### src/rtl/qspi_ddr_txser.sv
// rtl/qspi_ddr_txser.sv - QSPI transmit serializer producing per-clock DDR patterns for SCK and DQ[3:0]
// One system clock equals one SCK period; outputs are registered alongside the state they belong to.
module qspi_ddr_txser #(
    parameter int CS_SETUP = 1,
    parameter int CS_HOLD  = 1,
    parameter int CS_HIGH  = 2
) (
    input  logic       i_clk,
    input  logic       i_reset_n,
    input  logic       i_stb,
    input  logic [7:0] i_byte,
    input  logic       i_quad,
    input  logic       i_last,
    output logic       o_ready,
    output logic       o_busy,
    output logic       o_cs_n,
    output logic [1:0] o_sck,
    output logic [7:0] o_dq,
    output logic [3:0] o_oe
);

    typedef enum logic [2:0] {
        ST_IDLE,
        ST_SETUP,
        ST_SHIFT,
        ST_STALL,
        ST_HOLD,
        ST_DESEL
    } state_e;

    state_e     state_q, state_d;
    logic [3:0] cnt_q, cnt_d;
    logic [2:0] bit_q, bit_d;
    logic [7:0] byte_q, byte_d;
    logic       quad_q, quad_d;
    logic       last_q, last_d;

    logic       ready_q, ready_d;
    logic       busy_q, busy_d;
    logic       cs_n_q, cs_n_d;
    logic [1:0] sck_q, sck_d;
    logic [7:0] dq_q, dq_d;
    logic [3:0] oe_q, oe_d;

    logic       accept;
    logic       byte_end_q;
    logic       byte_end_d;
    logic [3:0] nib_d;
    logic       bit_val_d;

    assign accept     = i_stb & ready_q;
    assign byte_end_q = quad_q ? (bit_q == 3'd1) : (bit_q == 3'd7);
    assign byte_end_d = quad_d ? (bit_d == 3'd1) : (bit_d == 3'd7);

    always_ff @(posedge i_clk or negedge i_reset_n) begin
        if (!i_reset_n) begin
            state_q <= ST_IDLE;
            cnt_q   <= 4'd0;
            bit_q   <= 3'd0;
            byte_q  <= 8'd0;
            quad_q  <= 1'b0;
            last_q  <= 1'b0;
            ready_q <= 1'b0;
            busy_q  <= 1'b0;
            cs_n_q  <= 1'b1;
            sck_q   <= 2'b00;
            dq_q    <= 8'hFF;
            oe_q    <= 4'b1101;
        end else begin
            state_q <= state_d;
            cnt_q   <= cnt_d;
            bit_q   <= bit_d;
            byte_q  <= byte_d;
            quad_q  <= quad_d;
            last_q  <= last_d;
            ready_q <= ready_d;
            busy_q  <= busy_d;
            cs_n_q  <= cs_n_d;
            sck_q   <= sck_d;
            dq_q    <= dq_d;
            oe_q    <= oe_d;
        end
    end

    always_comb begin
        state_d = state_q;
        cnt_d   = cnt_q;
        bit_d   = bit_q;
        byte_d  = byte_q;
        quad_d  = quad_q;
        last_d  = last_q;
        case (state_q)
            ST_IDLE: begin
                if (accept) begin
                    byte_d  = i_byte;
                    quad_d  = i_quad;
                    last_d  = i_last;
                    bit_d   = 3'd0;
                    cnt_d   = 4'(CS_SETUP - 1);
                    state_d = ST_SETUP;
                end
            end
            ST_SETUP: begin
                if (cnt_q == 4'd0) state_d = ST_SHIFT;
                else               cnt_d   = cnt_q - 4'd1;
            end
            ST_SHIFT: begin
                if (!byte_end_q) begin
                    bit_d = bit_q + 3'd1;
                end else begin
                    bit_d = 3'd0;
                    if (last_q) begin
                        cnt_d   = 4'(CS_HOLD - 1);
                        state_d = ST_HOLD;
                    end else if (accept) begin
                        byte_d = i_byte;
                        quad_d = i_quad;
                        last_d = i_last;
                    end else begin
                        state_d = ST_STALL;
                    end
                end
            end
            ST_STALL: begin
                if (accept) begin
                    byte_d  = i_byte;
                    quad_d  = i_quad;
                    last_d  = i_last;
                    bit_d   = 3'd0;
                    state_d = ST_SHIFT;
                end
            end
            ST_HOLD: begin
                if (cnt_q == 4'd0) begin
                    cnt_d   = 4'(CS_HIGH - 1);
                    state_d = ST_DESEL;
                end else begin
                    cnt_d = cnt_q - 4'd1;
                end
            end
            ST_DESEL: begin
                if (cnt_q == 4'd0) state_d = ST_IDLE;
                else               cnt_d   = cnt_q - 4'd1;
            end
            default: state_d = ST_IDLE;
        endcase
    end

    // Outputs are derived from the next state so they land in the same cycle as that state.
    always_comb begin
        cs_n_d    = 1'b1;
        sck_d     = 2'b00;
        dq_d      = 8'hFF;
        oe_d      = 4'b1101;
        ready_d   = 1'b0;
        busy_d    = (state_d != ST_IDLE);
        nib_d     = (bit_d == 3'd0) ? byte_d[7:4] : byte_d[3:0];
        bit_val_d = byte_d[3'd7 - bit_d];
        case (state_d)
            ST_IDLE:  ready_d = 1'b1;
            ST_SETUP: cs_n_d  = 1'b0;
            ST_SHIFT: begin
                cs_n_d  = 1'b0;
                sck_d   = 2'b01;
                ready_d = byte_end_d & ~last_d;
                if (quad_d) begin
                    dq_d = {{2{nib_d[3]}}, {2{nib_d[2]}}, {2{nib_d[1]}}, {2{nib_d[0]}}};
                    oe_d = 4'b1111;
                end else begin
                    dq_d = {6'h3F, {2{bit_val_d}}};
                    oe_d = 4'b1101;
                end
            end
            ST_STALL: begin
                cs_n_d  = 1'b0;
                dq_d    = dq_q;
                oe_d    = oe_q;
                ready_d = 1'b1;
            end
            ST_HOLD: begin
                cs_n_d = 1'b0;
                dq_d   = dq_q;
                oe_d   = oe_q;
            end
            default: ;
        endcase
    end

    assign o_ready = ready_q;
    assign o_busy  = busy_q;
    assign o_cs_n  = cs_n_q;
    assign o_sck   = sck_q;
    assign o_dq    = dq_q;
    assign o_oe    = oe_q;

endmodule
### config.mk
export PLATFORM = ihp-sg13g2
export DESIGN_NAME = qspi_ddr_txser
export DESIGN_NICKNAME = d
export VERILOG_FILES = /design/src/rtl/qspi_ddr_txser.sv
export SDC_FILE = /design/constraint.sdc
export NUM_CORES = 1
export LEC_CHECK = 0
export BUFFER_PORTS_ARGS = -buffer_cell sg13g2_buf_2
export CELL_PAD_IN_SITES_DETAIL_PLACEMENT = 0
export CELL_PAD_IN_SITES_GLOBAL_PLACEMENT = 1
export CORE_MARGIN = 24
export CORE_UTILIZATION = 44
export DETAILED_ROUTE_END_ITERATION = 10
export HOLD_SLACK_MARGIN = 0.05
export PLACE_DENSITY = 0.79
export SYNTH_ARGS = -nofsm -noshare
export SYNTH_HDL_FRONTEND = slang
export SYNTH_SLANG_ARGS = --single-unit
### constraint.sdc
create_clock -name i_clk -period 2.1 [get_ports i_clk]
set_clock_uncertainty 0.1 [all_clocks]
set_input_delay 0 -clock i_clk [delete_from_list [all_inputs] [get_ports i_clk]]
set_output_delay 0 -clock i_clk [all_outputs]
set_load 0.05 [all_outputs]
### ihp-sg13g2_excerpts/config.mk
# From ihp-sg13g2/config.mk (excerpt)
# The design's config.mk overrides what is set with ?=.
export DONT_USE_CELLS += \
sg13g2_lgcp_1 \
sg13g2_sighold \
sg13g2_slgcp_1 \
sg13g2_dfrbp_2
export IO_PLACER_V ?= Metal2
export IO_PLACER_H ?= Metal3
export CORE_MARGIN ?= 17.5
export PLACE_DENSITY ?= 0.65
export MIN_ROUTING_LAYER    ?= Metal2
export MAX_ROUTING_LAYER    ?= Metal5
### ihp-sg13g2_excerpts/tech.lef
# From ihp-sg13g2/lef/sg13g2_tech.lef (excerpt)
LAYER Metal1
  TYPE ROUTING ;
  DIRECTION HORIZONTAL ;
  PITCH 0.42 ;
  WIDTH 0.16 ;
END Metal1
LAYER Metal2
  TYPE ROUTING ;
  DIRECTION VERTICAL ;
  PITCH 0.48 ;
  WIDTH 0.20 ;
END Metal2
LAYER Metal3
  TYPE ROUTING ;
  DIRECTION HORIZONTAL ;
  PITCH 0.42 ;
  WIDTH 0.20 ;
END Metal3
LAYER Metal4
  TYPE ROUTING ;
  DIRECTION VERTICAL ;
  PITCH 0.48 ;
  WIDTH 0.20 ;
END Metal4
LAYER Metal5
  TYPE ROUTING ;
  DIRECTION HORIZONTAL ;
  PITCH 0.42 ;
  WIDTH 0.20 ;
END Metal5
# From ihp-sg13g2/lef/sg13g2_stdcell.lef (excerpt)
SITE CoreSite
  CLASS CORE ;
  SIZE 0.48 BY 3.78 ;
END CoreSite
### ihp-sg13g2_excerpts/setRC.tcl
# From ihp-sg13g2/setRC.tcl (excerpt)
# Resistance in kohm and capacitance in pF, per um of wire. Final timing uses extracted values instead.
set_layer_rc -layer Metal2 -resistance 2.53519E-03 -capacitance 1.69121E-04
set_layer_rc -layer Metal3 -resistance 1.54329E-03 -capacitance 1.82832E-04
set_layer_rc -layer Metal4 -resistance 6.31424E-04 -capacitance 1.66454E-04
set_layer_rc -layer Metal5 -resistance 6.84051E-04 -capacitance 8.57431E-05
set_wire_rc -signal -resistance 2.07259E-03 -capacitance 1.73072E-04
set_wire_rc -clock -resistance 2.48603E-03 -capacitance 1.44812E-04
### ihp-sg13g2_excerpts/cells.lib
/* Excerpt of the cell library that the flow read, with its values unchanged. Cells: for some kinds
   of gate, the type with the most total area after synthesis (run 1). It also covers part of the
   worst setup path after layout (run 1). Some of that path's arcs have their delay table, with only
   the index points near the path's slews and loads. Of an arc's conditions, only those that set its
   delay on the path are kept. Everything else is left out. */
/* ihp-sg13g2/lib/sg13g2_stdcell_typ_1p20V_25C.lib */
library (sg13g2_stdcell_typ_1p20V_25C) {
  delay_model : table_lookup;
  capacitive_load_unit (1,pf);
  leakage_power_unit : "1pW";
  time_unit : "1ns";
  voltage_unit : "1V";
  nom_temperature : 25;
  nom_voltage : 1.2;
  operating_conditions (sg13g2_stdcell_typ_1p20V_25C) {
    process : 1;
    temperature : 25;
    voltage : 1.2;
  }
  lu_table_template (TIMING_DELAY_7x7ds1) {
    variable_1 : input_net_transition;
    variable_2 : total_output_net_capacitance;
  }
  cell (sg13g2_a21oi_1) {
    area : 9.072;
    cell_leakage_power : 114.477;
    pin (Y) {
      direction : "output";
      function : "!((A1*A2)+B1)";
    }
    pin (A1) {
      direction : "input";
      capacitance : 0.00301392;
    }
    pin (A2) {
      direction : "input";
      capacitance : 0.00304949;
    }
    pin (B1) {
      direction : "input";
      capacitance : 0.00287829;
    }
  }
  cell (sg13g2_a221oi_1) {
    area : 14.5152;
    pin (Y) {
      direction : "output";
      function : "!((A1*A2)+(B1*B2)+C1)";
      timing () {
        related_pin : "C1";
        timing_sense : negative_unate;
        timing_type : combinational;
        when : "(!A1 * !A2 * B1 * !B2)";
        cell_rise (TIMING_DELAY_7x7ds1) {
          index_1 ("0.0186, 0.0966");
          index_2 ("0.001, 0.0234");
          values ( \
            "0.0608354, 0.227885", \
            "0.0892334, 0.26018" \
          );
        }
      }
    }
    pin (A1) {
      direction : "input";
      capacitance : 0.00296655;
    }
    pin (A2) {
      direction : "input";
      capacitance : 0.00300247;
    }
    pin (B1) {
      direction : "input";
      capacitance : 0.00292453;
    }
    pin (B2) {
      direction : "input";
      capacitance : 0.00302059;
    }
    pin (C1) {
      direction : "input";
      capacitance : 0.0028559;
    }
  }
  cell (sg13g2_and2_1) {
    area : 9.072;
    pin (X) {
      direction : "output";
      function : "(A*B)";
      timing () {
        related_pin : "B";
        timing_sense : positive_unate;
        timing_type : combinational;
        cell_rise (TIMING_DELAY_7x7ds1) {
          index_1 ("0.0966, 0.174, 0.3294");
          index_2 ("0.001, 0.0234");
          values ( \
            "0.101782, 0.171414", \
            "0.12286, 0.19369", \
            "0.153264, 0.226618" \
          );
        }
      }
    }
    pin (A) {
      direction : "input";
      capacitance : 0.00254256;
    }
    pin (B) {
      direction : "input";
      capacitance : 0.00253612;
    }
  }
  cell (sg13g2_dfrbpq_1) {
    area : 48.9888;
    cell_leakage_power : 510.516;
    pin (Q) {
      direction : "output";
      function : "IQ";
      timing () {
        related_pin : "CLK";
        timing_sense : non_unate;
        timing_type : rising_edge;
        cell_rise (TIMING_DELAY_7x7ds1) {
          index_1 ("0.0186, 0.0966, 0.174");
          index_2 ("0.0234, 0.039");
          values ( \
            "0.221556, 0.264872", \
            "0.259702, 0.303134", \
            "0.28525, 0.328671" \
          );
        }
      }
    }
    pin (CLK) {
      direction : "input";
      capacitance : 0.00276968;
    }
    pin (D) {
      direction : "input";
      capacitance : 0.00141962;
    }
    pin (RESET_B) {
      direction : "input";
      capacitance : 0.00508666;
    }
    ff (IQ,IQN) {
      clear : "RESET_B'";
      clocked_on : "CLK";
      next_state : "D";
    }
  }
  cell (sg13g2_inv_1) {
    area : 5.4432;
    cell_leakage_power : 63.0032;
    pin (Y) {
      direction : "output";
      function : "!(A)";
    }
    pin (A) {
      direction : "input";
      capacitance : 0.00286745;
    }
  }
  cell (sg13g2_mux2_1) {
    area : 18.144;
    cell_leakage_power : 246.339;
    pin (X) {
      direction : "output";
      function : "(!S*A0)+(S*A1)";
    }
    pin (A0) {
      direction : "input";
      capacitance : 0.00278055;
    }
    pin (A1) {
      direction : "input";
      capacitance : 0.00288461;
    }
    pin (S) {
      direction : "input";
      capacitance : 0.00505031;
    }
  }
  cell (sg13g2_nand2_1) {
    area : 7.2576;
    pin (Y) {
      direction : "output";
      function : "!(A*B)";
      timing () {
        related_pin : "B";
        timing_sense : negative_unate;
        timing_type : combinational;
        cell_fall (TIMING_DELAY_7x7ds1) {
          index_1 ("0.0186, 0.0966, 0.174");
          index_2 ("0.001, 0.0234");
          values ( \
            "0.0350609, 0.128175", \
            "0.0596944, 0.16506", \
            "0.0739712, 0.196359" \
          );
        }
      }
    }
    pin (A) {
      direction : "input";
      capacitance : 0.00288593;
    }
    pin (B) {
      direction : "input";
      capacitance : 0.00297812;
    }
  }
  cell (sg13g2_nor2_1) {
    area : 7.2576;
    pin (Y) {
      direction : "output";
      function : "!(A+B)";
      timing () {
        related_pin : "B";
        timing_sense : negative_unate;
        timing_type : combinational;
        cell_fall (TIMING_DELAY_7x7ds1) {
          index_1 ("0.3294, 0.6408");
          index_2 ("0.001, 0.0234");
          values ( \
            "0.0688692, 0.205559", \
            "0.0873237, 0.280785" \
          );
        }
      }
    }
    pin (A) {
      direction : "input";
      capacitance : 0.00304068;
    }
    pin (B) {
      direction : "input";
      capacitance : 0.00291906;
    }
  }
  cell (sg13g2_o21ai_1) {
    area : 9.072;
    cell_leakage_power : 126.64;
    pin (Y) {
      direction : "output";
      function : "!((A1+A2)*B1)";
      timing () {
        related_pin : "A1";
        timing_sense : negative_unate;
        timing_type : combinational;
        cell_rise (TIMING_DELAY_7x7ds1) {
          index_1 ("0.0966, 0.174, 0.3294, 0.6408");
          index_2 ("0.001, 0.0234, 0.039, 0.0648");
          values ( \
            "0.0953483, 0.256032, 0.363672, 0.540956", \
            "0.113884, 0.283765, 0.391799, 0.569293", \
            "0.14018, 0.334521, 0.447091, 0.626565", \
            "0.177062, 0.419033, 0.545726, 0.737104" \
          );
        }
      }
    }
    pin (A1) {
      direction : "input";
      capacitance : 0.00337155;
    }
    pin (A2) {
      direction : "input";
      capacitance : 0.0033406;
    }
    pin (B1) {
      direction : "input";
      capacitance : 0.00320963;
    }
  }
}
# ---- Word-level counts from Yosys, hierarchy flattened
# Index checks and enable logic that the tools add are counted.
dict set report word_totals {
  regBits 37
  out_inout_bits 17
}
dict set report op_classes {
  eq_ne 17
  bitwise_logic 3
  muxes 43
  magnitude_cmp 1
  n_addsub 3
  n_reduce_logical 12
}
# cell n
set op_table {}
lappend op_table {{8-bit 2-to-1 mux} 4}
lappend op_table {{8-bit one-hot mux with 2 select lines} 2}
lappend op_table {{3-bit 2-to-1 mux} 10}
lappend op_table {{4-bit 2-to-1 mux} 6}
lappend op_table {{3-bit one-hot mux with 6 select lines} 1}
lappend op_table {{4-bit one-hot mux with 4 select lines} 1}
lappend op_table {{3-bit equality test (second input constant)} 5}
lappend op_table {{3-bit by 1-bit equality test with 1-bit output (second input constant)} 4}
lappend op_table {{3-bit by 2-bit equality test with 1-bit output (second input constant)} 4}
lappend op_table {{1-bit 2-to-1 mux} 12}
lappend op_table {{3-bit logical NOT} 3}
lappend op_table {{2-bit != test (second input constant)} 4}
lappend op_table {{4-bit one-hot mux with 2 select lines} 1}
lappend op_table {{2-bit OR reduction} 4}
lappend op_table {{1-bit one-hot mux with 2 select lines} 3}
lappend op_table {{3-bit one-hot mux with 2 select lines} 1}
lappend op_table {{5-bit AND reduction} 1}
lappend op_table {{4-bit logical NOT} 1}
lappend op_table {{3-bit by 4-bit < comparator with 1-bit output (second input constant)} 1}
lappend op_table {{4-bit nonzero test} 1}
lappend op_table {{4-bit OR reduction} 1}
lappend op_table {{4-bit by 1-bit subtractor with 4-bit output (second input constant)} 1}
lappend op_table {{3-bit by 1-bit adder with 3-bit output (second input constant)} 1}
lappend op_table {{1-bit binary-select mux with 3-bit select} 1}
lappend op_table {{other kinds (5)} 6}

# ---- Longest topological paths before layout
# Gate-level depths: netlist (run 1).
dict set report depth {
  ltp_word 9
  mapped_depth 10
  depth_no_buf 9
}

# ---- Least setup slack after synthesis (run 1)
# Ideal clock, no wire load.
dict set report synth_path {
  path_type {reg-to-reg}
  startpoint {register ready_q (netlist: o_ready)}
  endpoint {register ready_q (netlist: o_ready)}
  slack_ns 0.362
  setup_time_ns 0.119
  path_buffers 1
  path_stages_with_launch 10
  required_time_ns 1.881
  arrival_ns 1.519
  cell_sequence {dfrbpq_1 nand3b_1 buf_4 nand2b_1 o21ai_1 nor2_1 a221oi_1 mux2_1 or4_1 nand3_1}
}
dict set report synth_via {
  elab_chain_cells 8
}
# element line_no
set synth_rtl {}
lappend synth_rtl {{from (decl)} 38} ;# logic ready_q, ready_d;
lappend synth_rtl {{from (signal assigned)} 76} ;# ready_q <= ready_d;
lappend synth_rtl {{1-bit bitwise AND *} 51} ;# assign accept = i_stb & ready_q;
lappend synth_rtl {{1-bit 2-to-1 mux *} {94, 115, 125}}
lappend synth_rtl {{1-bit 2-to-1 mux} 112} ;# if (last_q) begin
lappend synth_rtl {{1-bit 2-to-1 mux} 108} ;# if (!byte_end_q) begin
lappend synth_rtl {{1-bit one-hot mux with 2 select lines *} 92} ;# case (state_q)
lappend synth_rtl {{net quad_d} 35} ;# logic quad_q, quad_d;
lappend synth_rtl {{1-bit 2-to-1 mux *} 53} ;# assign byte_end_d = quad_d ? (bit_d == 3'd1) : (bit_d == 3'd7);
lappend synth_rtl {{1-bit bitwise AND *} 165} ;# ready_d = byte_end_d & ~last_d;
lappend synth_rtl {{1-bit one-hot mux with 2 select lines *} 159} ;# case (state_d)
lappend synth_rtl {{net ready_d} 38}
# The timed path passes the listed nets; every way through them passes the cells marked *.
# A chain may end at the register's enable or synchronous reset.

# ---- Final worst setup path (run 1)
dict set report layout_path {
  startpoint {register bit_q[0]}
  endpoint {register dq_q[3] (netlist: o_dq[3])}
}
# element line_no
set layout_lines {}
lappend layout_lines {{from (decl)} 33} ;# logic [2:0] bit_q, bit_d;
lappend layout_lines {{from (signal assigned)} 72} ;# bit_q <= bit_d;
lappend layout_lines {{3-bit equality test or 3-bit by 1-bit equality test with 1-bit output (tied branches)} 52} ;# assign byte_end_q = quad_q ? (bit_q == 3'd1) : (bit_q == 3'd7);
lappend layout_lines {{1-bit 2-to-1 mux *} 52}
lappend layout_lines {{1-bit 2-to-1 mux *} 108}
lappend layout_lines {{1-bit one-hot mux with 2 select lines *} 92}
lappend layout_lines {{net quad_d} 35}
lappend layout_lines {{8-bit 2-to-1 mux *} 166} ;# if (quad_d) begin
lappend layout_lines {{8-bit one-hot mux with 2 select lines *} 159}
lappend layout_lines {{to (signal assigned)} 80} ;# dq_q <= dq_d;
lappend layout_lines {{to (decl)} 42} ;# logic [7:0] dq_q, dq_d;
# Marked as above.

# ---- Cells and area after synthesis (run 1), for the excerpt's cell types
# lib_cell n area_um2
set synth_cell_usage {}
lappend synth_cell_usage {dfrbpq_1 29 1420.7}
lappend synth_cell_usage {o21ai_1 21 190.5}
lappend synth_cell_usage {mux2_1 9 163.3}
lappend synth_cell_usage {a21oi_1 17 154.2}
lappend synth_cell_usage {inv_1 27 147.0}
lappend synth_cell_usage {nor2_1 19 137.9}
lappend synth_cell_usage {nand2_1 12 87.1}
lappend synth_cell_usage {and2_1 9 81.6}
lappend synth_cell_usage {a221oi_1 5 72.6}
lappend synth_cell_usage {{types not in the excerpt (21)} 85 854.3}
lappend synth_cell_usage {{all cells} 233 3309.2}

# ---- Cell delays on the worst setup path of the routed design (run 1)
# Loads are pin plus wire capacitance. Wire resistance can move a delay away from a plain table lookup.
dict set report layout_launch {
  path_type {reg-to-reg}
  launch_clk_at_ns 0.2241
}
# lib_cell pins edges input_wire_delay_ns input_slew_ns fanout output_load_pF arc_delay_ns t_out_ns
set layout_path_arcs {}
lappend layout_path_arcs {dfrbpq_1 {CLK -> Q} {rise -> rise} 0.0000 0.0412 6 0.0236 0.2330 0.4571}
lappend layout_path_arcs {and2_1 {B -> X} {rise -> rise} 0.0002 0.1017 2 0.0095 0.1296 0.5869}
lappend layout_path_arcs {a22oi_1 {A2 -> Y} {rise -> fall} 0.0000 0.0519 6 0.0286 0.1804 0.7673}
lappend layout_path_arcs {o21ai_1 {A1 -> Y} {fall -> rise} 0.0004 0.1824 7 0.0346 0.3639 1.1316}
lappend layout_path_arcs {nor2_1 {B -> Y} {rise -> fall} 0.0002 0.3653 1 0.0031 0.0844 1.2162}
lappend layout_path_arcs {a221oi_1 {C1 -> Y} {fall -> rise} 0.0000 0.0684 3 0.0160 0.1927 1.4089}
lappend layout_path_arcs {buf_1 {A -> X} {rise -> rise} 0.0003 0.2590 3 0.0152 0.1631 1.5723}
lappend layout_path_arcs {nand2_1 {B -> Y} {rise -> fall} 0.0001 0.0742 4 0.0213 0.1448 1.7173}
lappend layout_path_arcs {o21ai_1 {A1 -> Y} {fall -> rise} 0.0002 0.1360 1 0.0037 0.1250 1.8425}
dict set report layout_capture {
  arrival_ns 1.8425
  required_time_ns 2.0918
  slack_ns 0.2493
}

==> out/results.tsv, run 1 <==
metric	value	unit
status	completed	
core	7190	sq um
instances_no_fill	282	
reg2reg_to	o_dq[3]	
fin_crit_sh	88.1	%
ys_types	30	
cp.arrival	1840	ps
final_nets	294	
critical_path_class	reg2reg	
max_stage_delay	360	ps
worstSetupStartpoint	bit_q[0]	
min_to	last_q	
numCtsBuffers	9	
worst_hold_path_type	in2reg	
reg2reg_depth	8	
holdWs	115	ps
vias	1732	
cp_max_fo	7	
fillers	429	
slew_violations	0	
rsz0062_at_grt	no	
io_buffers	25	
drv_cap	0	
grt_first_pass_wirelength	10700	um
setup_ws	249	ps
drtIter0Drc	71	
p_clk_share	9.9	%
yosysMostFrequentCell	dfrbpq_1	
hold_path_startpoint	i_stb	
end_kind	flop	
core.rowCount	22	
diodes	0	
synth_top_area_share	42.9	%
slew_headroom	85.4	%
intPower	1.85	mW
path_clk_slew	40	ps
syn_to_final_growth	16.1	%
cts_buffer_depth	2	
finalSetupViolCount	0	
hold_viol	0	
synth_ff_type	dfrbpq_1	
drv_fanout	0	
ys_top_cells_by_count	dfrbpq_1 (29), inv_1 (27), o21ai_1 (21)	
cp.required	2090	ps
switching_share	39.0	%
yosysTopAreaCell	dfrbpq_1	
power.switching	1.18	mW
viasPerCell	6.14	
cpMaxStageDelayCell	o21ai_1	
gp_routability_congestion	0.497	
chipWidth	135	um
cts.root.buffer_cell	buf_4	
cts_sinks	29	
synthMuxAreaShare	4.93	%
chipHeight	135	um
drive_gt1_share	13.1	%
crit_chain	and2_1, a22oi_1, o21ai_1, nor2_1, a221oi_1, buf_1, nand2_1, o21ai_1	
reg2reg_slack	250	ps
ant_nets	0	
powerDensity	789	nW/um^2
reg2reg_from	bit_q[0]	
fmax	540	MHz
whs_path_depth	4	
yosysWarningCount	1	
grt_antenna_before_repair	0	
final_cell_area	3840	sq um
total_power	3.03	mW
tightest_slew	365	ps
combPwrFrac	49.4	%
synth-simple-area-share	25.5	%
n_tap_cell	0	
p_leak	226	nW
ys_seq_elements	29	
dieArea	18200	sq um
synth_area_leaders	dfrbpq_1 (43%), o21ai_1 (5.8%), mux2_1 (4.9%)	
synthXorXnorAreaFrac	0.439	%
post_cts_resized	0	
drc	0	
firstDrtPassIters	4	
wl_per_cell	23.8	um
pwr-share-seq	40.7	%
worstSkewPairLatency	220	ps
synth_comb_area_leader	simple AND/OR/NAND/NOR gates	
crit_top_cell	o21ai_1	
initial_core_util	46.1	%
fin_tns_setup	0	ps
synth_compound_gate_area_share	17.2	%
grt_pass1_vias	1700	
synth_cells	233	
cts_tree	done	
placed_area	3530	sq um
yosysSeqAreaShare	42.9	%
dp.cells	260	
htreeDepth	3	
grt_max_degree	9	
dp_hpwl	5330	um
vdd_drop_max	7670	uV
wl	6700	um
syn_avg_cell_area	14.2	sq um
cp-start-kind	flop	
min_period	1850	ps
fin_util	53.5	%
grt_usage	5.32	%
grt_overflow	0	
io_pins	30	
dpl_worst_slack	303	ps
syn_area	3310	sq um
[how the worst max path moves through the flow]
stage          endpoint  slack [ps]  cells past startpoint
2_1_floorplan   o_ready         360                      9
3_3_place_gp    o_ready         290                      8
5_1_grt         o_dq[1]          70                      9
4_1_cts         o_dq[3]         270                      8
3_5_place_dp    o_ready         300                      8
6_report        o_dq[3]         250                      8
[state kept, by name, indices dropped and copies added (netlist names), 3 cells and up]
signal,flops
cnt_q,4
o_dq,4
byte_q,8
bit_q,3
state_q,3
[cell type report]
cell class,count,area [sq um],area share [%]
multi-input combinational,159,1590,41.4
sequential,29,1420,37.0
timing repair buffer,51,506,13.2
inverter,27,147,3.83
clock buffer,9,131,3.40
tie,4,29.0,0.756
clock inverter,3,16.3,0.425
[placed cells by master, fill, tap and decap left out, drive strengths merged, types with 7 or more instances in the layout]
cell	n
a21oi	17
a22oi	7
and2	9
buf	50
dfrbpq	29
dlygate4sd3	10
inv	30
mux2	9
nand2	12
nand2b	8
nor2	20
nor2b	9
nor3	8
o21ai	21
[layer usage]
layer   wire (um)  vias to the layer above  track usage [%]
Metal2       3450                      789             13.1
Metal3       3090                       35             8.64
Metal5          0                        -                0
Metal4        168                        0                0
Metal1          -                      908                -
[cells by family (layout without fill, tap and decap cells)]
| family | after synthesis | after routing |
|---|---|---|
| other cells | 2 | 4 |
| compound gates | 56 | 56 |
| xor+xnor | 1 | 1 |
| simple gates | 93 | 93 |
| buf+inv | 43 | 90 |
| mux | 9 | 9 |
| flops | 29 | 29 |
[timing repair]
| item | in CTS | in global routing |
|---|---|---|
| setup buffers | 0 | 0 |
| hold buffers | 10 | 0 |
| endpoints found under the hold margin | 12 | 0 |
[power groups by stage]
stage                     clock (mW)  combinational (mW)  sequential, mW
after floorplan                    0                1.10            1.25
after global placement             0                1.48            1.24
after detailed placement           0                1.48            1.24
after CTS                      0.306                1.50            1.23
after global routing           0.333                1.66            1.26
final                          0.301                1.50            1.23
[critical path, delay by kind of cell (launching register included)]
kind            cells  cell delay (ps)
simple gates        3              350
compound gates      4              850
buf+inv             1              160
flops               1              230
Power figures use the tool's default switching activity.
==> inputs of run 2 (changes only) <==
==> config.mk (replaced) <==
export PLATFORM = ihp-sg13g2
export DESIGN_NAME = qspi_ddr_txser
export DESIGN_NICKNAME = d
export VERILOG_FILES = /design/src/rtl/qspi_ddr_txser.sv
export SDC_FILE = /design/constraint.sdc
export NUM_CORES = 1
export LEC_CHECK = 0
export ABC_AREA = 1
export BUFFER_PORTS_ARGS = -buffer_cell sg13g2_buf_1
export CELL_PAD_IN_SITES_DETAIL_PLACEMENT = 0
export CELL_PAD_IN_SITES_GLOBAL_PLACEMENT = 1
export CORE_MARGIN = 24
export CORE_UTILIZATION = 43
export DETAILED_ROUTE_END_ITERATION = 10
export HOLD_SLACK_MARGIN = 0.05
export PLACE_DENSITY = 0.8
export RECOVER_POWER = 100
export SYNTH_ARGS = -nofsm -noshare
export SYNTH_HDL_FRONTEND = slang
export SYNTH_SLANG_ARGS = --single-unit
==> out/results.tsv, run 2 <==
metric	value	unit	change
hold_viol	0		unchanged
cts.root.buffer_cell	buf_4		
chipHeight	131	um	-2.4%
final_nets	283		-3.7%
slew_violations	0		unchanged
cts_tree	done		
min_period	1820	ps	-31.0 ps
n_tap_cell	0		unchanged
reg2reg_slack	280	ps	+30 ps
min_to	quad_q		
reg2reg_to	o_dq[6]		
dp_hpwl	4390	um	-18%
fin_crit_sh	86.7	%	-1.5 points
core.rowCount	21		-4.5%
drc	0		unchanged
grt_first_pass_wirelength	9120	um	-14%
drtIter0Drc	88		+24%
grt_usage	4.81	%	-0.52 points
numCtsBuffers	9		unchanged
layout_commonest_cell	nand2_1		
viasPerCell	5.54		-9.8%
yosysSeqAreaShare	47.5	%	+4.5 points
syn_to_final_growth	16.7	%	
use_metal3	7.53	%	-1.1 points
finalSetupViolCount	0		unchanged
grtUsagemetal2	12.2	%	-0.96 points
wl_per_cell	20.7	um	-13%
cts_buffer_depth	2		unchanged
grt_max_degree	9		unchanged
final_cell_area	3490	sq um	-9.0%
htreeDepth	3		unchanged
io_pins	30		unchanged
drv_fanout	0		unchanged
ys_types	25		-17%
path_clk_slew	40	ps	about the same
ys_seq_elements	29		unchanged
syn_avg_cell_area	13.4	sq um	-5.5%
cp.arrival	1810	ps	-30 ps
yosysMostFrequentCell	nand2_1		
firstDrtPassIters	4		unchanged
vias	1502		-13%
reg2reg_depth	14		+6
final_cell_mix	nand2_1 (42), inv_1 (37), buf_1 (31)		
status	completed		
syn_area	2990	sq um	-9.5%
drv_cap	0		unchanged
rsz0062_at_grt	no		
synth_top_area_share	47.5	%	+4.5 points
vdd_drop_max	6120	uV	-20%
io_buffers	25		unchanged
cp_max_fo	8		+1
placed_area	3180	sq um	-10%
grtUsagemetal4	0.0528	%	+0.053 points
yosysWarningCount	1		unchanged
ant_nets	0		unchanged
hold_path_startpoint	i_stb		
worstSetupStartpoint	state_q[0]		
synth_cells	223		-4.3%
chipWidth	131	um	-2.4%
yosysTopAreaCell	dfrbpq_1		
worst_hold_path_type	in2reg		
busiest_layer	Metal2		
slew_headroom	90.4	%	+5.0 points
core	6590	sq um	-8.3%
fmax	550	MHz	+1.7%
grt_overflow	0		unchanged
reg2reg_from	state_q[0]		
largest_reg_flops	8		unchanged
post_cts_resized	0		unchanged
cp-start-kind	flop		
diodes	0		unchanged
p_leak	207	nW	-8.2%
dieArea	17300	sq um	-4.8%
ys_top_cells_by_count	nand2_1 (42), inv_1 (32), dfrbpq_1 (29)		
powerDensity	708	nW/um^2	-10%
whs_path_depth	5		+1
cp.required	2090	ps	about the same
synth_ff_type	dfrbpq_1		
fin_tns_setup	0	ps	unchanged
drive_gt1_share	7.01	%	-6.1 points
tightest_slew	241	ps	-124 ps
critical_path_class	reg2reg		
synth_area_leaders	dfrbpq_1 (47%), nand2_1 (10%), inv_1 (5.8%)		
wl	5600	um	-16%
initial_core_util	45.4	%	-0.64 points
end_kind	flop		
gp_routability_congestion	0.481		-3.3%
cts_sinks	29		unchanged
worstSkewPairLatency	220	ps	about the same
grt_antenna_before_repair	0		unchanged
grt_pass1_vias	1598		-6.0%
regMostFlops	byte_q		
==> run 2: cell count changes after synthesis, sizes merged, moves of 7 or more <==
cell   previous run  this run
inv              27        36
nand3             6        13
and2              9         0
nand2            12        45
buf              16         8
mux2              9         0
==> run 2: final cells by class <==
class | count | area [sq um]
multi-input combinational | 148 | 1290
tie | 4 | 29.0
clock inverter | 3 | 16.3
timing repair buffer | 42 | 405
fill | 400 | 3100
clock buffer | 9 | 131
sequential | 29 | 1420
inverter | 36 | 200
==> run 2: per-layer routing <==
metal / up-vias / wire, um / part of all wire, %
Metal2: 661 / 2960 / 53
Metal1: 807 / - / -
Metal4: 2 / 114 / 2.0
Metal5: - / 3 / 0.054
Metal3: 32 / 2530 / 45
==> run 2: worst max-delay path by stage <==
stage	end	slack (ps)
finish	o_dq[6]	280
global route	o_dq[1]	80
CTS	o_dq[1]	380
detailed placement	o_dq[6]	390
global placement	o_ready	360
floorplan	o_dq[1]	660
==> run 2: logic make-up (layout without fill, tap and decap cells) <==
kind of cell	count (synthesis)	in the layout	synth area share, %
AO/OA/AOI/OAI	37	37	12.1
flip-flops	29	29	47.5
AND/OR/NAND/NOR	108	108	29.8
other	2	4	0.485
buffers and inverters	44	90	8.73
XOR/XNOR	3	3	1.45
==> run 2: through the flow <==
step / worst slack (ps) / power [mW] / hold WS, ps / util [%] / instances
6_report: 280 / 2.48 / 131 / 53.0 / 271
5_1_grt: 76.4 / 2.66 / 162 / 53.0 / 271
4_1_cts: 380 / 2.48 / 123 / 53.1 / 271
3_5_place_dp: 394 / 2.17 / 117 / 48.2 / 248
3_3_place_gp: 356 / 2.18 / 117 / 48.2 / 248
2_1_floorplan: 663 / 1.92 / -2.99 / - / 225
==> run 2: repair_timing <==
item / in CTS / in global routing
setup buffers: 0 / 0
hold buffers: 11 / 0
hold endpoints to repair: 13 / 0
==> run 2: power breakdown <==
group | switching [mW] | total [mW] | internal (mW)
Combinational | 0.736 | 1.08 | 0.341
Sequential | 0.0762 | 1.10 | 1.03
Clock | 0.137 | 0.297 | 0.160
Total | 0.949 | 2.48 | 1.53
==> run 2: critical path, cell delays in order, from the launching register on <==
cell and delay [ps]:
dfrbpq_1 210, nor2_1 170, inv_2 60, nor2_2 120, inv_1 90, nor2_1 60, nand2_1 90, nand2_2 50
buf_1 160, nand3_1 110, o21ai_1 70, inv_1 130, nor2_2 110, nand2_1 100, o21ai_1 60
==> inputs of run 3 (changes only) <==
--- a/config.mk
+++ b/config.mk
@@ -7,6 +7,7 @@
 export LEC_CHECK = 0
 export ABC_AREA = 1
 export BUFFER_PORTS_ARGS = -buffer_cell sg13g2_buf_1
+export CAP_MARGIN = 20
 export CELL_PAD_IN_SITES_DETAIL_PLACEMENT = 0
 export CELL_PAD_IN_SITES_GLOBAL_PLACEMENT = 1
 export CORE_MARGIN = 24
==> constraint.sdc (replaced) <==
create_clock -name i_clk -period 2.05 [get_ports i_clk]
set_clock_uncertainty 0.1 [all_clocks]
set_input_delay 0 -clock i_clk [delete_from_list [all_inputs] [get_ports i_clk]]
set_output_delay 0 -clock i_clk [all_outputs]
set_load 0.05 [all_outputs]
==> out/results.tsv, run 3 (synthesized netlist as in run 2, its figures left out) <==
metric	value	unit	change
drv_fanout	0		unchanged
end_kind	flop		
diodes	0		unchanged
reg2reg_from	state_q[0]		
chipWidth	131	um	unchanged
worstSkewPairLatency	220	ps	about the same
final_nets	283		unchanged
numCtsBuffers	9		unchanged
wl_metal4	61	um	-46%
cts_buffer_depth	2		unchanged
total_power	2.55	mW	+3.1%
io_pins	30		unchanged
cts_setup_buffers	0		unchanged
wl_per_cell	21.8	um	+5.2%
cp_max_fo	7		-1
chipHeight	131	um	unchanged
fillers	409		+2.3%
grt_usage	4.94	%	+0.13 points
critical_path_class	reg2reg		
wl	5900	um	+5.2%
dpl_worst_slack	325	ps	-69.5 ps
fin_tns_setup	0	ps	unchanged
slew_violations	0		unchanged
drc	0		unchanged
finalSetupViolCount	0		unchanged
grt_pass1_vias	1616		+1.1%
n_tap_cell	0		unchanged
io_buffers	25		unchanged
cts_tree	done		
firstDrtPassIters	4		unchanged
min_period	1820	ps	-3.15 ps
gp_routability_congestion	0.481		about the same
min_to	quad_q		
reg2reg_depth	14		unchanged
grt_overflow	0		unchanged
cpMaxStageDelayCell	dfrbpq_1		
slew_headroom	89.3	%	-1.1 points
crit_buf_inv	4		unchanged
rsz0062_at_grt	no		
fmax	551	MHz	+0.17%
crit_chain	nor2_2, inv_1, nor2_2, inv_1, nor2_1, nand2_1, nand2_2, buf_1, nand3_1, o21ai_1, inv_1, a21oi_1, nand3b_1, nand3_1		
cp.required	2050	ps	-40 ps
syn_to_final_growth	16.8	%	about the same
initial_core_util	45.4	%	unchanged
drive_gt1_share	7.01	%	unchanged
wl_metal2	3090	um	+4.5%
reg2reg_slack	230	ps	-50 ps
grt_antenna_before_repair	0		unchanged
reg2reg_to	o_ready		
viasPerCell	5.62		+1.5%
final_cell_mix	nand2_1 (42), inv_1 (38), buf_1 (31)		
dp_hpwl	4490	um	+2.2%
status	completed		
cts_sinks	29		unchanged
dp.cells	248		unchanged
ant_nets	0		unchanged
htreeDepth	3		unchanged
hold_path_startpoint	i_stb		
crit_top_cell	inv_1		
drtIter0Drc	84		-4.5%
p_leak	204	nW	-1.5%
vias	1524		+1.5%
drv_cap	0		unchanged
largest_reg_flops	8		unchanged
dr.max_layer_used	Metal4		
whs_path_depth	5		unchanged
setup_ws	233	ps	-46.9 ps
core.rowCount	21		unchanged
dieArea	17300	sq um	unchanged
core	6590	sq um	unchanged
fin_crit_sh	88.6	%	+2.0 points
tightest_slew	268	ps	+26.8 ps
cp.arrival	1810	ps	about the same
regMostFlops	byte_q		
grt_max_degree	9		unchanged
instances_no_fill	271		unchanged
grt_first_pass_wirelength	9480	um	+3.9%
hold_viol	0		unchanged
worst_hold_path_type	in2reg		
wl_metal3	2750	um	+8.8%
path_delay_family	simple AND/OR/NAND/NOR gates		
vdd_drop_max	5600	uV	-8.4%
cp-start-kind	flop		
max_stage_delay	220	ps	about the same
layout_commonest_cell	nand2_1		
path_clk_slew	40	ps	about the same
powerDensity	730	nW/um^2	+3.1%
cts.root.buffer_cell	buf_4		
[run 3: cell types whose count changed in the layout (fill, tap and decap cells not counted)]
| cell | delta |
|---|---|
| inv_1 | +1 |
| nor2_2 | +1 |
| inv_2 | -1 |
| nor2_1 | -1 |
[run 3: report_power, final]
| part | internal [mW] | switching, mW |
|---|---|---|
| Combinational | 0.350 | 0.772 |
| Clock | 0.164 | 0.136 |
| Sequential | 1.05 | 0.0802 |
| Total | 1.56 | 0.988 |
[run 3: routing by layer]
| metal | vias to the layer above | GRT usage (%) |
|---|---|---|
| Metal2 | 698 | 12.0 |
| Metal5 | - | 0 |
| Metal4 | 0 | 0 |
| Metal1 | 810 | - |
| Metal3 | 16 | 8.20 |
[run 3: how the worst max path moves through the flow]
stage	slack (ps)	cells past startpoint	endpoint	startpoint
3_5_place_dp	320	14	o_dq[6]	state_q[0]
3_3_place_gp	300	16	o_dq[1]	state_q[0]
5_1_grt	50	15	o_dq[1]	state_q[0]
6_report	230	14	o_ready	state_q[0]
4_1_cts	320	14	o_ready	state_q[0]
2_1_floorplan	610	10	o_dq[1]	o_ready
[run 3: final cells by class]
type / instances / area, sq um / share of cell area, %
tie cells: 4 / 29.0 / 0.830
inverters: 36 / 198 / 5.66
repair buffers: 42 / 405 / 11.6
clock inverters: 3 / 16.3 / 0.467
flip-flops and latches: 29 / 1420 / 40.6
multi-input cells: 148 / 1300 / 37.1
clock buffers: 9 / 131 / 3.74
[run 3: repair_timing]
item,CTS,global route
endpoints found under the hold margin,13,0
endpoints found under the setup margin,0,0
hold buffers,11,0
gates resized for setup,0,0
[run 3: stage by stage]
stage               hold slack (ps)  area [sq um]  util [%]
finish                          132          3500      53.0
global route                    141          3500      53.0
CTS                             119          3500      53.1
detailed placement              118          3180      48.2
global placement                113          3180      48.2
floorplan                     -2.99          3010         -
[run 3: tightest hold or removal path, delay by kind of cell]
family	cells	cell delay, ps
compound gates	1	60
buf+inv	2	200
simple gates	2	160
